**src/rtl/seven_segment_pkg.sv**
```systemverilog
// ============================================================================
// Module : seven_segment_pkg
// Brief  : Shared digit type, controller states and hex-to-segment decode.
// Rev    : 1.0
// ============================================================================
`default_nettype none

package seven_segment_pkg;

  typedef struct packed {
    logic [3:0] value;
    logic       dot;
    logic       blank;
    logic       blink;
  } digit_t;

  typedef enum logic [1:0] {
    IDLE    = 2'd0,
    PENDING = 2'd1,
    APPLY   = 2'd2
  } ctrl_state_e;

  localparam digit_t RESET_DIGIT = '{value: 4'h0, dot: 1'b0, blank: 1'b1, blink: 1'b0};

  // Segment bit0 = a .. bit6 = g, active high.
  function automatic logic [6:0] hex_to_seg(input logic [3:0] hex);
    logic [6:0] seg;
    case (hex)
      4'h0: seg = 7'h3F;
      4'h1: seg = 7'h06;
      4'h2: seg = 7'h5B;
      4'h3: seg = 7'h4F;
      4'h4: seg = 7'h66;
      4'h5: seg = 7'h6D;
      4'h6: seg = 7'h7D;
      4'h7: seg = 7'h07;
      4'h8: seg = 7'h7F;
      4'h9: seg = 7'h6F;
      4'hA: seg = 7'h77;
      4'hB: seg = 7'h7C;
      4'hC: seg = 7'h39;
      4'hD: seg = 7'h5E;
      4'hE: seg = 7'h79;
      default: seg = 7'h71;
    endcase
    return seg;
  endfunction

endpackage

`default_nettype wire

```
**src/rtl/seven_segment_lz_blank.sv**
```systemverilog
// ============================================================================
// Module : seven_segment_lz_blank
// Brief  : Combinational leading-zero mask over the active digit array.
// Rev    : 1.0
// ============================================================================
`default_nettype none

module seven_segment_lz_blank
  import seven_segment_pkg::*;
#(
  parameter int NUM_DISPLAYS = 4
) (
  input  logic                         en_i,
  input  digit_t [NUM_DISPLAYS-1:0]    digits_i,
  output logic   [NUM_DISPLAYS-1:0]    dark_o
);

  logic higher_clear;
  logic unused_fields;

  // Scan from the most significant digit; a digit is dark while everything above it shows nothing.
  always_comb begin
    dark_o       = '0;
    higher_clear = 1'b1;
    for (int i = NUM_DISPLAYS - 1; i > 0; i--) begin
      dark_o[i]    = en_i && (digits_i[i].value == 4'h0) && higher_clear;
      higher_clear = higher_clear && ((digits_i[i].value == 4'h0) || digits_i[i].blank);
    end
  end

  assign unused_fields = ^digits_i;

endmodule

`default_nettype wire

```
**src/rtl/seven_segment_frame_ctrl.sv**
```systemverilog
// ============================================================================
// Module : seven_segment_frame_ctrl
// Brief  : Shadow/active frame buffer with frame-aligned commit, decode and
//          leading-zero blanking. Optional blinking via SEVSEG_BLINK_EN.
// Rev    : 1.0
// ============================================================================
`default_nettype none

module seven_segment_frame_ctrl
  import seven_segment_pkg::*;
#(
  parameter int NUM_DISPLAYS   = 4,
  parameter int REFRESH_PERIOD = 100000,
  parameter int BLINK_FRAMES   = 32
) (
  input  logic                              clk,
  input  logic                              rst,
  input  logic                              wr_valid_i,
  output logic                              wr_ready_o,
  input  logic [$clog2(NUM_DISPLAYS)-1:0]   wr_index_i,
  input  logic [3:0]                        wr_value_i,
  input  logic                              wr_dot_i,
  input  logic                              wr_blank_i,
  input  logic                              wr_blink_i,
  input  logic                              commit_valid_i,
  output logic                              commit_ready_o,
  input  logic                              lz_blank_en_i,
  output logic                              pending_o,
  output logic                              frame_tick_o,
  output logic [NUM_DISPLAYS-1:0][6:0]      displays_o,
  output logic [NUM_DISPLAYS-1:0]           dots_o
);

  localparam int IDX_W = $clog2(NUM_DISPLAYS);
  localparam int CNT_W = (REFRESH_PERIOD > 1) ? $clog2(REFRESH_PERIOD) : 1;

  ctrl_state_e state_q, state_d;
  logic [CNT_W-1:0] frame_cnt_q;
  digit_t [NUM_DISPLAYS-1:0] shadow_q;
  digit_t [NUM_DISPLAYS-1:0] active_q;
  digit_t wr_digit;
  logic wr_fire;
  logic blink_on;
  logic [NUM_DISPLAYS-1:0] lz_dark;

  // Frame counter
  assign frame_tick_o = (frame_cnt_q == CNT_W'(REFRESH_PERIOD - 1));

  always_ff @(posedge clk) begin
    if (rst) begin
      frame_cnt_q <= '0;
    end else if (frame_tick_o) begin
      frame_cnt_q <= '0;
    end else begin
      frame_cnt_q <= frame_cnt_q + 1'b1;
    end
  end

  // Commit FSM
  always_ff @(posedge clk) begin
    if (rst) begin
      state_q <= IDLE;
    end else begin
      state_q <= state_d;
    end
  end

  always_comb begin
    state_d        = state_q;
    wr_ready_o     = 1'b0;
    commit_ready_o = 1'b0;
    pending_o      = 1'b0;
    case (state_q)
      IDLE: begin
        wr_ready_o     = !rst;
        commit_ready_o = !rst;
        if (commit_valid_i && commit_ready_o) begin
          state_d = PENDING;
        end
      end
      PENDING: begin
        pending_o = 1'b1;
        if (frame_tick_o) begin
          state_d = APPLY;
        end
      end
      APPLY: begin
        pending_o = 1'b1;
        state_d   = IDLE;
      end
      default: state_d = IDLE;
    endcase
  end

  // Shadow and active buffers
  assign wr_fire = wr_valid_i && wr_ready_o;

  always_comb begin
    wr_digit       = RESET_DIGIT;
    wr_digit.value = wr_value_i;
    wr_digit.dot   = wr_dot_i;
    wr_digit.blank = wr_blank_i;
`ifdef SEVSEG_BLINK_EN
    wr_digit.blink = wr_blink_i;
`else
    wr_digit.blink = 1'b0;
`endif
  end

  // Indices with no matching digit complete the handshake but write nothing.
  always_ff @(posedge clk) begin
    if (rst) begin
      shadow_q <= {NUM_DISPLAYS{RESET_DIGIT}};
    end else if (wr_fire) begin
      for (int i = 0; i < NUM_DISPLAYS; i++) begin
        if (wr_index_i == IDX_W'(i)) begin
          shadow_q[i] <= wr_digit;
        end
      end
    end
  end

  always_ff @(posedge clk) begin
    if (rst) begin
      active_q <= {NUM_DISPLAYS{RESET_DIGIT}};
    end else if (state_q == APPLY) begin
      active_q <= shadow_q;
    end
  end

`ifdef SEVSEG_BLINK_EN
  localparam int BLK_W = (BLINK_FRAMES > 1) ? $clog2(BLINK_FRAMES) : 1;

  logic [BLK_W-1:0] blink_cnt_q;
  logic             blink_phase_q;

  always_ff @(posedge clk) begin
    if (rst) begin
      blink_cnt_q   <= '0;
      blink_phase_q <= 1'b1;
    end else if (frame_tick_o) begin
      if (blink_cnt_q == BLK_W'(BLINK_FRAMES - 1)) begin
        blink_cnt_q   <= '0;
        blink_phase_q <= ~blink_phase_q;
      end else begin
        blink_cnt_q <= blink_cnt_q + 1'b1;
      end
    end
  end

  assign blink_on = blink_phase_q;
`else
  localparam int unused_blink_frames = BLINK_FRAMES;
  logic unused_blink;

  assign blink_on     = 1'b1;
  assign unused_blink = ^{wr_blink_i, active_q};
`endif

  seven_segment_lz_blank #(
    .NUM_DISPLAYS (NUM_DISPLAYS)
  ) u_lz_blank (
    .en_i     (lz_blank_en_i),
    .digits_i (active_q),
    .dark_o   (lz_dark)
  );

  // Output decode straight from the active buffer
  always_comb begin
    displays_o = '0;
    dots_o     = '0;
    for (int i = 0; i < NUM_DISPLAYS; i++) begin
      displays_o[i] = hex_to_seg(active_q[i].value);
      dots_o[i]     = active_q[i].dot;
      if (active_q[i].blank || lz_dark[i]) begin
        displays_o[i] = 7'h00;
      end
      if (active_q[i].blink && !blink_on) begin
        displays_o[i] = 7'h00;
        dots_o[i]     = 1'b0;
      end
    end
  end

endmodule

`default_nettype wire

```
**config.mk**
```make
export PLATFORM = ihp-sg13g2
export DESIGN_NAME = seven_segment_frame_ctrl
export DESIGN_NICKNAME = d
export VERILOG_FILES = /design/src/rtl/seven_segment_pkg.sv /design/src/rtl/seven_segment_lz_blank.sv /design/src/rtl/seven_segment_frame_ctrl.sv
export SDC_FILE = /design/constraint.sdc
export NUM_CORES = 1
export LEC_CHECK = 0
export BUFFER_PORTS_ARGS = -buffer_cell sg13g2_buf_1
export CAP_MARGIN = 20
export CORE_MARGIN = 24
export CORE_UTILIZATION = 38
export DETAILED_ROUTE_END_ITERATION = 6
export GPL_ROUTABILITY_DRIVEN = 0
export PLACE_DENSITY = 0.55
export SETUP_SLACK_MARGIN = 0.15
export SYNTH_ARGS = -nofsm -noshare
export SYNTH_HDL_FRONTEND = slang
export SYNTH_HIERARCHICAL = 1
export SYNTH_SLANG_ARGS = --single-unit
```
**constraint.sdc**
```tcl
create_clock -name clk -period 1.5 [get_ports clk]
set_clock_uncertainty 0.05 [all_clocks]
set_input_delay 0.075 -clock clk [delete_from_list [all_inputs] [get_ports clk]]
set_output_delay 0.075 -clock clk [all_outputs]
set_load 0.03 [all_outputs]
```
## After elaboration in Yosys (flattened, before gate mapping)

Memories as Yosys holds them, arrays and structs flattened. A register that Yosys moved wholly into a read port is not among the register bits.
Index checks and enable logic that the tools add are counted.

- Input bits: 14
- Output and inout port bits: 36
- Logic and storage cells: 82
- Memories: 4
- Register bits: 67
- Memory bits (read-only): 448

- Add/sub/neg operators: 1
- Eq/ne operators: 8
- Reductions and logical operators: 26
- Muxes and demuxes: 17

Memory list:

| memory | depth | bits a word | read ports | clocked after Yosys merged registers in | write ports | line | source |
|---|---|---|---|---|---|---|---|
| (name not given) | 16 | 7 | 1 | 1 | 0 | seven_segment_pkg.sv:28 | `case (hex)` |
| (name not given) | 16 | 7 | 1 | 1 | 0 | seven_segment_pkg.sv:28 |  |
| (name not given) | 16 | 7 | 1 | 1 | 0 | seven_segment_pkg.sv:28 |  |
| (name not given) | 16 | 7 | 1 | 1 | 0 | seven_segment_pkg.sv:28 |  |

Operators with widths:

| kind | count |
|---|---|
| $mux W4 | 8 |
| $mux W7 | 4 |
| $add A17 B1 Y17 const B | 1 |
| $eq A17 B17 Y1 const B | 1 |
| $logic_not A4 Y1 | 3 |
| $reduce_and A2 Y1 | 5 |
| $logic_and A1 B1 Y1 | 8 |
| $eq A2 B2 Y1 const B | 3 |
| $logic_or A1 B1 Y1 | 5 |
| $eq A2 B1 Y1 const B | 2 |
| $logic_not A2 Y1 | 2 |
| $mux W2 | 2 |
| $ne A2 B2 Y1 const B | 2 |
| $pmux W2 S2 | 1 |
| $reduce_or A2 Y1 | 2 |
| $mux W1 | 2 |
| $logic_not A1 Y1 | 1 |

## Longest topological paths before layout

Gate-level depths: netlist of run 1.

- Depth in word-level cells: 6
- Depth in mapped cells: 9
- Mapped depth without buffers: 5

## By module

The synthesis of run 1 kept the hierarchy.

By module, submodules not included:

| module | area each (um2) | cells an instance | sequential area each (um2) | instances |
|---|---|---|---|---|
| seven_segment_frame_ctrl | 9,966.3 | 590 | 4,653.9 | 1 |
| seven_segment_lz_blank | 112.5 | 10 | 0.0 | 1 |

## Worst setup path after synthesis of run 1

No wires, ideal clock.

- Path type: register to register
- Start point: register frame_cnt_q[11]
- End point: register state_q[1]
- Clock period less this slack: 1.297 ns
- Library setup time: 0.120 ns
- Slack: 0.203 ns
- Data required time: 1.330 ns
- Arrival time: 1.127 ns
- Path buffers: 1
- Cell stages (with the launch flop): 6
- Cell sequence: dfrbpq_1 > buf_4 > nor4_2 > nand4_1 > nor3_1 > and3_1

- Longest elaborated chain between the ends: 3

Ends and longest elaborated chain:

| item | line | source |
|---|---|---|
| start: declaration | seven_segment_frame_ctrl.sv:38 | `logic [CNT_W-1:0] frame_cnt_q;` |
| start signal: assignment | seven_segment_frame_ctrl.sv:55 | `frame_cnt_q <= frame_cnt_q + 1'b1;` |
| $eq A17 B17 Y1 | seven_segment_frame_ctrl.sv:47 | `assign frame_tick_o = (frame_cnt_q == CNT_W'(REFRESH_PERIOD - 1));` |
| via frame_tick_o | seven_segment_frame_ctrl.sv:29 | `output logic frame_tick_o,` |
| $ne A2 B2 Y1 (no line) | - |  |
| $reduce_and A2 Y1 (no line) | - |  |
| end signal: assignment | seven_segment_frame_ctrl.sv:64 | `state_q <= state_d;` |
| end: declaration | seven_segment_frame_ctrl.sv:37 | `ctrl_state_e state_q, state_d;` |

The timed path passes the listed nets, and every way through them passes these cells.
A chain may end at the register's enable or synchronous reset.

==> results.toml, run 1 <==
[layout]
diodes = 0
final-seq-area_um2 = 4678
nNetsFinal = 779
instances_no_fill = 764
drive_above_1_share_pct = 12.04
fillerInstances = 1534
final_area_um2 = 11950
area_growth_pct = 18.68
multi_input_area_um2 = 4514
final_common_cell = "tiehi"
final_cell_mix = "tiehi (95), dfrbpq_1 (82), buf_1 (68), nor2_1 (53), nand2_1 (50)"

[floorplan]
dieArea_um2 = 44440
num_tap_cells = 0
die_x_um = 210.8
die_height_um = 210.8
core_um2 = 25830
start_util_pct = 38.99
num_rows = 42
io-pin-count = 50

[synth]
syn-cell-area_um2 = 10070
avgSynthCellArea_um2 = 16.81
yosysWarnings = 4
netlist_instances = 599

[grt]
antenna_found_initial = 0
grt.metal3_usage_pct = 8.823
busiest_layer = "Metal2"
grt_pass1_wl_um = 28380
grt_start_max_net_pins = 17
grt_pass1_vias = 4481
grt_overflow = 0
use_metal4_pct = 0.05892
track_usage_pct = 5.478
metal2_usage_pct = 13.53

[critical_path]
crit_path_cell_trace = "nor4_2 > o21ai_1 > nor2_2 > nor2_2 > buf_8 > and2_1 > buf_4"
worstSetupPathType = "reg -> out"
endpoint_kind = "output port"
cpMostUsedCell = "nor2_2"
regToRegSetupSlack_ps = 240
crit_arrival_ps = 1190
slowest_stage = "dfrbpq_2"
slowest_delay_ps = 200
worstPathMaxFanout = 7
crit_family = "simple AND/OR/NAND/NOR gates"
required_ps = 1370
cp-startpoint = "active_q[27]"
crit_path_start_kind = "flip-flop"
path_buf_inv = 2
rr_startpoint = "state_q[1]"

[clock_network]
clk_latency_ps = 300
cts_made_buffers = 17
clock-root-buffer = "buf_8"
htree_levels = 4
cts.sinks = 95
cts_buffer_depth = 2
cts_tree = "done"
clk_pin_slew_ps = 30

[power]
p_sw_share_pct = 14.81
leakagePower_nw = 933.7
total_switching_power_mw = 0.8684
irDropWorstVdd_mv = 6.851
power.sequential.fraction_pct = 57.1
combPwrFrac_pct = 2.7
clockPowerShare_pct = 40.2
p_int_mw = 4.993
power_density_nw_per_um2 = 490.4

[sta]
grt_setup_unrepaired = "true"
finalCritPeriodShare_pct = 87.59
worst_pin_slew_ps = 297.3
setup_tns_ps = 0
holdWs_ps = 112.5
slew-limit-headroom_pct = 88.14
drv_fanout = 1
finalSetupViolations = 0
fmax_ghz = 0.7611
finalMaxSlewViolations = 0
hold_viol = 0
finalWorstPathRequiredPeriod_ps = 1314

[detailed_routing]
viasPerCell = 5.648
drc = 0
drtIter0Drc = 246
vias = 4315
avgRoutedWirePerCell_um = 22.87
routed_wl_um = 17480
first_pass_iters = 4
ant_nets = 0

[run_status]
status = "finished with violations"
violations = "max-fanout violations"

[place]
portBuffers = 48
placed_cells = 725
placed_area_um2 = 10700
hpwl_um = 13400

[hold_path]
worstHoldPathType = "in -> reg"
hp-start = "wr_index_i[1]"

[flow_run]
maxCapViolations = 0
-- timing repair --
item,in CTS,in global routing
pin swaps,10,21
resized for setup,40,27
gates cloned,0,0
hold buffers,7,0
endpoints found under the setup margin,31,74
endpoints found under the hold margin,8,0
setup buffers,8,6
-- power groups by stage --
| stage | clock [mW] | combinational (mW) | sequential [mW] |
|---|---|---|---|
| final | 2.35 | 0.161 | 3.35 |
| after global routing | 2.51 | 0.183 | 3.35 |
| after CTS | 2.42 | 0.156 | 3.34 |
| after detailed placement | 0 | 0.144 | 3.37 |
| after global placement | 0 | 0.142 | 3.37 |
| after floorplan | 0 | 0.125 | 3.36 |
-- area by class of cell --
| cell class | instances | share of cell area, % |
|---|---|---|
| tie | 96 | 5.829 |
| timing repair buffer | 111 | 9.654 |
| multi-input combinational | 421 | 37.77 |
| clock inverter | 1 | 0.04554 |
| clock buffer | 17 | 6.269 |
| inverter | 23 | 1.305 |
| sequential | 95 | 39.13 |
-- path summary, 6_finish.rpt --
check	end	depth (start not counted)
setup / recovery	displays_o[12]	7
hold / removal	shadow_q[27]	4
hold reg to reg	frame_cnt_q[0]	1
setup reg to reg	flip-flop	7
-- worst min-delay path, stage by stage --
cell     delay [ps]
buf_1            90
and4_1          150
nand2_1          60
a21oi_1          50
-- through the flow --
| step | power [mW] | util, % | setup slack, ps |
|---|---|---|---|
| 6_report | 5.862 | 46.27 | 186.1 |
| 5_1_grt | 6.042 | 46.27 | 83.87 |
| 4_1_cts | 5.918 | 45.68 | 145.5 |
| 3_5_place_dp | 3.516 | 41.42 | 129.7 |
| 3_3_place_gp | 3.513 | 41.39 | 144.1 |
| 2_1_floorplan | 3.489 | - | 202.7 |
-- metal layers --
metal	wire, um	up-vias
Metal5	2	-
Metal4	397	2
Metal3	7864	64
Metal2	9210	1920
Metal1	-	2329
Power figures use the tool's default switching activity.
==> run 2, diff against run 1 <==
SETUP_SLACK_MARGIN = 0.2   (was 0.15)
SYNTH_HIERARCHICAL = default   (was 1)
==> run 2 against run 1 <==
- the flow still finishes with violations (max-fanout violations)
- count of clock-buffer cells in the layout unchanged
- sequential power hardly changed
- routed wire length down 7.3%
- highest routed layer is now Metal4
- via count is 3.8% lower
- synthesized area shrank 8.2%
==> results.toml, run 2 <==
[critical_path]
required_ps = 1370
slowest_delay_ps = 210
r2r_cells = 8
endpoint_kind = "output port"
crit_path_cell_trace = "nor4_2 > o21ai_1 > nor2_1 > nor2_2 > and2_1 > buf_4"
slowest_stage = "nor4_2"
worstSetupPathType = "reg -> out"
crit_path_start_kind = "flip-flop"
crit_arrival_ps = 1150
worstPathMaxFanout = 7

[detailed_routing]
ant_nets = 0
metal2Wirelength_um = 9141
viasPerCell = 5.562
routed_wl_um = 16200
wl_metal4_um = 492
avgRoutedWirePerCell_um = 21.71
first_pass_iters = 4
drc = 0
vias = 4149
wl_metal3_um = 6565
drtIter0Drc = 241

[clock_network]
cts_tree = "done"
clock-root-buffer = "buf_8"
clk_pin_slew_ps = 30
cts_made_buffers = 17
htree_levels = 4
cts_buffer_depth = 2
clk_latency_ps = 300
cts.sinks = 95

[power]
leakagePower_nw = 810.4
power_density_nw_per_um2 = 503.8
irDropWorstVdd_mv = 6.278

[layout]
diodes = 0
area_growth_pct = 25.29
final_cell_mix = "tiehi (95), dfrbpq_1 (83), buf_1 (79), nor2_1 (47), nand2_1 (40)"
fillerInstances = 1399
drive_above_1_share_pct = 14.88
final_common_cell = "tiehi"
multi_input_area_um2 = 4061
final_area_um2 = 11590
nNetsFinal = 761
final-seq-area_um2 = 4676

[sta]
hold_viol = 0
finalWorstPathRequiredPeriod_ps = 1273
finalCritPeriodShare_pct = 84.87
fmax_ghz = 0.7855
slew-limit-headroom_pct = 90.86
finalSetupViolations = 0
drv_fanout = 1
worst_pin_slew_ps = 229.2
setup_tns_ps = 0
grt_setup_unrepaired = "true"
finalMaxSlewViolations = 0

[floorplan]
die_height_um = 204
start_util_pct = 39.21
io-pin-count = 50
num_tap_cells = 0
die_x_um = 204
dieArea_um2 = 41620
num_rows = 40
core_um2 = 23590

[grt]
grt_overflow = 0
antenna_found_initial = 0
grt_pass1_vias = 4111
grt_pass1_wl_um = 25700
grt_start_max_net_pins = 17
track_usage_pct = 5.342

[synth]
ys_ff_latch = 95
synth.area.top_cells = "dfrbpq_1 (50%), mux2_1 (4.5%), nor2_1 (3.8%)"
syn-cell-area_um2 = 9248
avgSynthCellArea_um2 = 16.81
yosysUniqueCellTypes = 37
yosysWarnings = 1
synth_most_common_cell = "dfrbpq_1"
synth.top_cell.area_share_pct = 50.33
netlist_instances = 550
yosys-top-cells-count = "dfrbpq_1 (95), nor2_1 (49), nand2_1 (40)"
synth_area_leader_cell = "dfrbpq_1"
ys_dominant_reg_cell = "dfrbpq_1"
yosysSeqAreaShare_pct = 50.33

[run_status]
violations = "max-fanout violations"
status = "finished with violations"

[place]
placed_area_um2 = 10150
portBuffers = 48
hpwl_um = 12080

[hold_path]
hold-path-cell-count = 2
worstHoldPathType = "in -> reg"

[flow_run]
maxCapViolations = 0
[run 2: area by class of cell]
| type | count | area share, % |
|---|---|---|
| Clock inverter | 1 | 0.04698 |
| Multi-Input combinational cell | 385 | 35.05 |
| Sequential cell | 95 | 40.35 |
| Clock buffer | 17 | 6.467 |
| Tie cell | 95 | 5.950 |
| Timing Repair Buffer | 126 | 10.71 |
| Inverter | 27 | 1.425 |
[run 2: path summary, 6_finish.rpt]
| path | to | start | slack [ps] |
|---|---|---|---|
| worst max register to register | flip-flop | state_q[1] | 250 |
| worst min-delay path | shadow_q[17] | rst | 10 |
| worst min register to register | frame_cnt_q[0] | frame_cnt_q[0] | 240 |
| worst max-delay path | displays_o[9] | active_q[18] | 230 |
[run 2: what timing repair did]
action,4_1_cts,5_1_grt
endpoints found under the hold margin,11,0
setup endpoints to repair,44,60
pin swaps,19,22
resized for setup,53,34
hold buffers,7,0
setup buffers,9,22
[run 2: logic make-up (layout without fill, tap and decap cells)]
kind of cell	Yosys count	after routing	share of synthesized area, %
AO/OA/AOI/OAI	86	86	9.587
XOR/XNOR	29	29	4.552
buffers and inverters	69	171	6.965
flip-flops	95	95	50.33
multiplexers	25	25	4.944
other	1	95	0.07848
AND/OR/NAND/NOR	245	245	23.55
[run 2: per-layer routing]
layer,track usage (%),share of wire (%),vias up
Metal1,-,-,2220
Metal2,14.18,56,1849
Metal3,7.880,41,80
Metal4,0,3.0,0
Metal5,0,0,-
[run 2: per-stage QoR]
step / power, mW / instances / hold slack, ps / util (%) / worst slack [ps]
after floorplan: 3.476 / 644 / 128.6 / - / 227.1
after global placement: 3.504 / 690 / 236.2 / 43.04 / 153.7
after detailed placement: 3.506 / 690 / 237.6 / 43.04 / 84.11
after CTS: 5.884 / 724 / 10.74 / 47.89 / 145.4
after global routing: 6.005 / 746 / 28.18 / 49.12 / 119.3
final: 5.837 / 746 / 14.67 / 49.12 / 226.9
[run 2: power by group]
part           internal (mW)  total (mW)  switching, mW
registers               3.33        3.35         0.0131
clock network           1.60        2.34          0.742
logic                 0.0581       0.152         0.0937
total                   4.99        5.84          0.848
[run 2: critical path, delay by kind of cell (launching register included)]
family	cells	cell delay [ps]
AO/OA/AOI/OAI	1	90
buffers and inverters	1	90
AND/OR/NAND/NOR	4	480
flip-flops	1	190
==> run 3, diff against run 2 <==
PLACE_DENSITY = 0.57   (was 0.55)
clock period = 1.09 ns   (was 1.5 ns; I/O delays follow)
==> run 3 against run 2 <==
- the run ends with max-fanout violations, negative setup slack unresolved
- non-clock buffer count rose by 103
- routed wire length rose by 15%
- first-iteration DRC count fell by 20%
- design area rose by 20%
- utilization rose by 9.7 points
- critical endpoint is now displays_o[15]
==> results.toml, run 3 (synthesis results as in run 2) <==
[layout]
final_cell_mix = "buf_1 (135), tiehi (95), dfrbpq_1 (84), buf_8 (53), nor2_2 (36)"
drive_above_1_share_pct = 30.59
area_growth_pct = 49.95
final_area_um2 = 13870
nNetsFinal = 864
fillerInstances = 1240
diodes = 0
instances_no_fill = 863
final_common_cell = "buf_1"

[run_status]
status = "finished with violations"
violations = "max-fanout violations, negative setup slack"

[detailed_routing]
avgRoutedWirePerCell_um = 21.65
routed_wl_um = 18680
first_pass_iters = 5
vias = 4513
viasPerCell = 5.229
drc = 0
wl_metal4_um = 284
wl_metal3_um = 7752
metal2Wirelength_um = 10630
drtIter0Drc = 194
ant_nets = 0

[clock_network]
clk_pin_slew_ps = 30
clk_latency_ps = 300
cts_made_buffers = 17
cts_buffer_depth = 2
cts_tree = "done"
clock-root-buffer = "buf_8"
htree_levels = 4
cts.sinks = 95

[critical_path]
required_ps = 990
r2r_cells = 8
path_buf_inv = 4
crit_path_start_kind = "flip-flop"
regToRegSetupSlack_ps = -170
cp-startpoint = "active_q[24]"
worstPathMaxFanout = 7
slowest_stage = "dfrbpq_2"
worstSetupPathType = "reg -> out"
endpoint_kind = "output port"
cp.depth = 8
crit_arrival_ps = 1200
slowest_delay_ps = 190
cpMostUsedCell = "buf_8"
crit_path_end = "displays_o[15]"
rr_startpoint = "state_q[1]"
crit_family = "buffers and inverters"
crit_path_cell_trace = "nor4_2 > o21ai_1 > buf_2 > inv_2 > a21oi_2 > buf_8 > and2_2 > buf_8"

[place]
dp_slack_ps = -128.5
placed_cells = 775
placed_area_um2 = 11190
hpwl_um = 13580
portBuffers = 48

[power]
irDropWorstVdd_mv = 12.98
leakagePower_nw = 725.3
power_density_nw_per_um2 = 599.2

[floorplan]
num_tap_cells = 0
core_um2 = 23590
dieArea_um2 = 41620
start_util_pct = 39.21
num_rows = 40
die_x_um = 204
io-pin-count = 50
die_height_um = 204

[grt]
antenna_found_initial = 0
grt_start_max_net_pins = 17
track_usage_pct = 6.106
grt_pass1_vias = 4711
grt_overflow = 0
grt_pass1_wl_um = 29640

[sta]
setup_tns_ps = -11820
finalSetupViolations = 96
holdWs_ps = 58.35
fmax_ghz = 0.7690
drv_fanout = 1
grt_setup_unrepaired = "true"
finalMaxSlewViolations = 0
slew-limit-headroom_pct = 90.77
hold_viol = 0
finalWorstPathRequiredPeriod_ps = 1300
timing.final.ws_setup_ps = -210.3
worst_pin_slew_ps = 231.4
finalCritPeriodShare_pct = 119.3

[flow_run]
maxCapViolations = 0

[hold_path]
worstHoldPathType = "in -> reg"
==> run 3: cell types whose count changed in the layout (fill, tap and decap cells not counted), moves of 13 or more <==
| cell | before | now |
|---|---|---|
| buf_1 | 79 | 135 |
| nor2_1 | 47 | 17 |
| buf_8 | 7 | 53 |
| nand2_1 | 40 | 20 |
| nand2_2 | 3 | 23 |
| nor2_2 | 6 | 36 |
| buf_2 | 15 | 28 |
==> run 3: worst min path at each step <==
stage	startpoint	endpoint	cells past startpoint
2_1_floorplan	wr_dot_i	shadow_q[2]	2
3_3_place_gp	active_q[16]	active_q[16]	2
3_5_place_dp	active_q[2]	active_q[2]	2
4_1_cts	wr_index_i[0]	shadow_q[19]	4
5_1_grt	wr_index_i[0]	shadow_q[16]	4
6_report	wr_index_i[0]	shadow_q[16]	4
==> run 3: report_power, final <==
group,total (mW),internal [mW],switching (mW)
logic,0.286,0.127,0.160
registers,4.60,4.58,0.0141
clock network,3.43,2.35,1.08
==> run 3: cell type report <==
cell class                      count  area (um2)  area share (%)
Clock buffer                       31       851.0           6.136
Clock inverter                      1       5.443         0.03925
Inverter                           27       235.9           1.701
Multi-Input combinational cell    385        4387           31.64
Sequential cell                    95        4674           33.70
Tie cell                           95       689.5           4.972
Timing Repair Buffer              229        3025           21.81
==> run 3: what timing repair did <==
item / CTS / global route
pin swaps: 81 / 38
hold buffers: 7 / 0
hold endpoints to repair: 15 / 0
setup buffers: 28 / 21
endpoints found under the setup margin: 124 / 127
resized for setup: 170 / 63
==> run 3: layer usage <==
metal   track usage, %  part of all wire (%)  up-vias
Metal5               0                  0.11        -
Metal4               0                   1.5        4
Metal3           9.223                    41       57
Metal2           15.93                    57     2003
Metal1               -                     -     2449
==> run 3: per-stage QoR <==
stage	utilization [%]	power, mW
after floorplan	-	4.796
after CTS	56.44	8.370
after detailed placement	47.45	4.856
after global routing	58.79	8.568
final	58.79	8.310
after global placement	47.45	4.852
==> run 3: worst min-delay path: cells and delay by family <==
family / cells / cell delay [ps]
compound gates: 1 / 60
simple gates: 2 / 140
buf+inv: 1 / 110
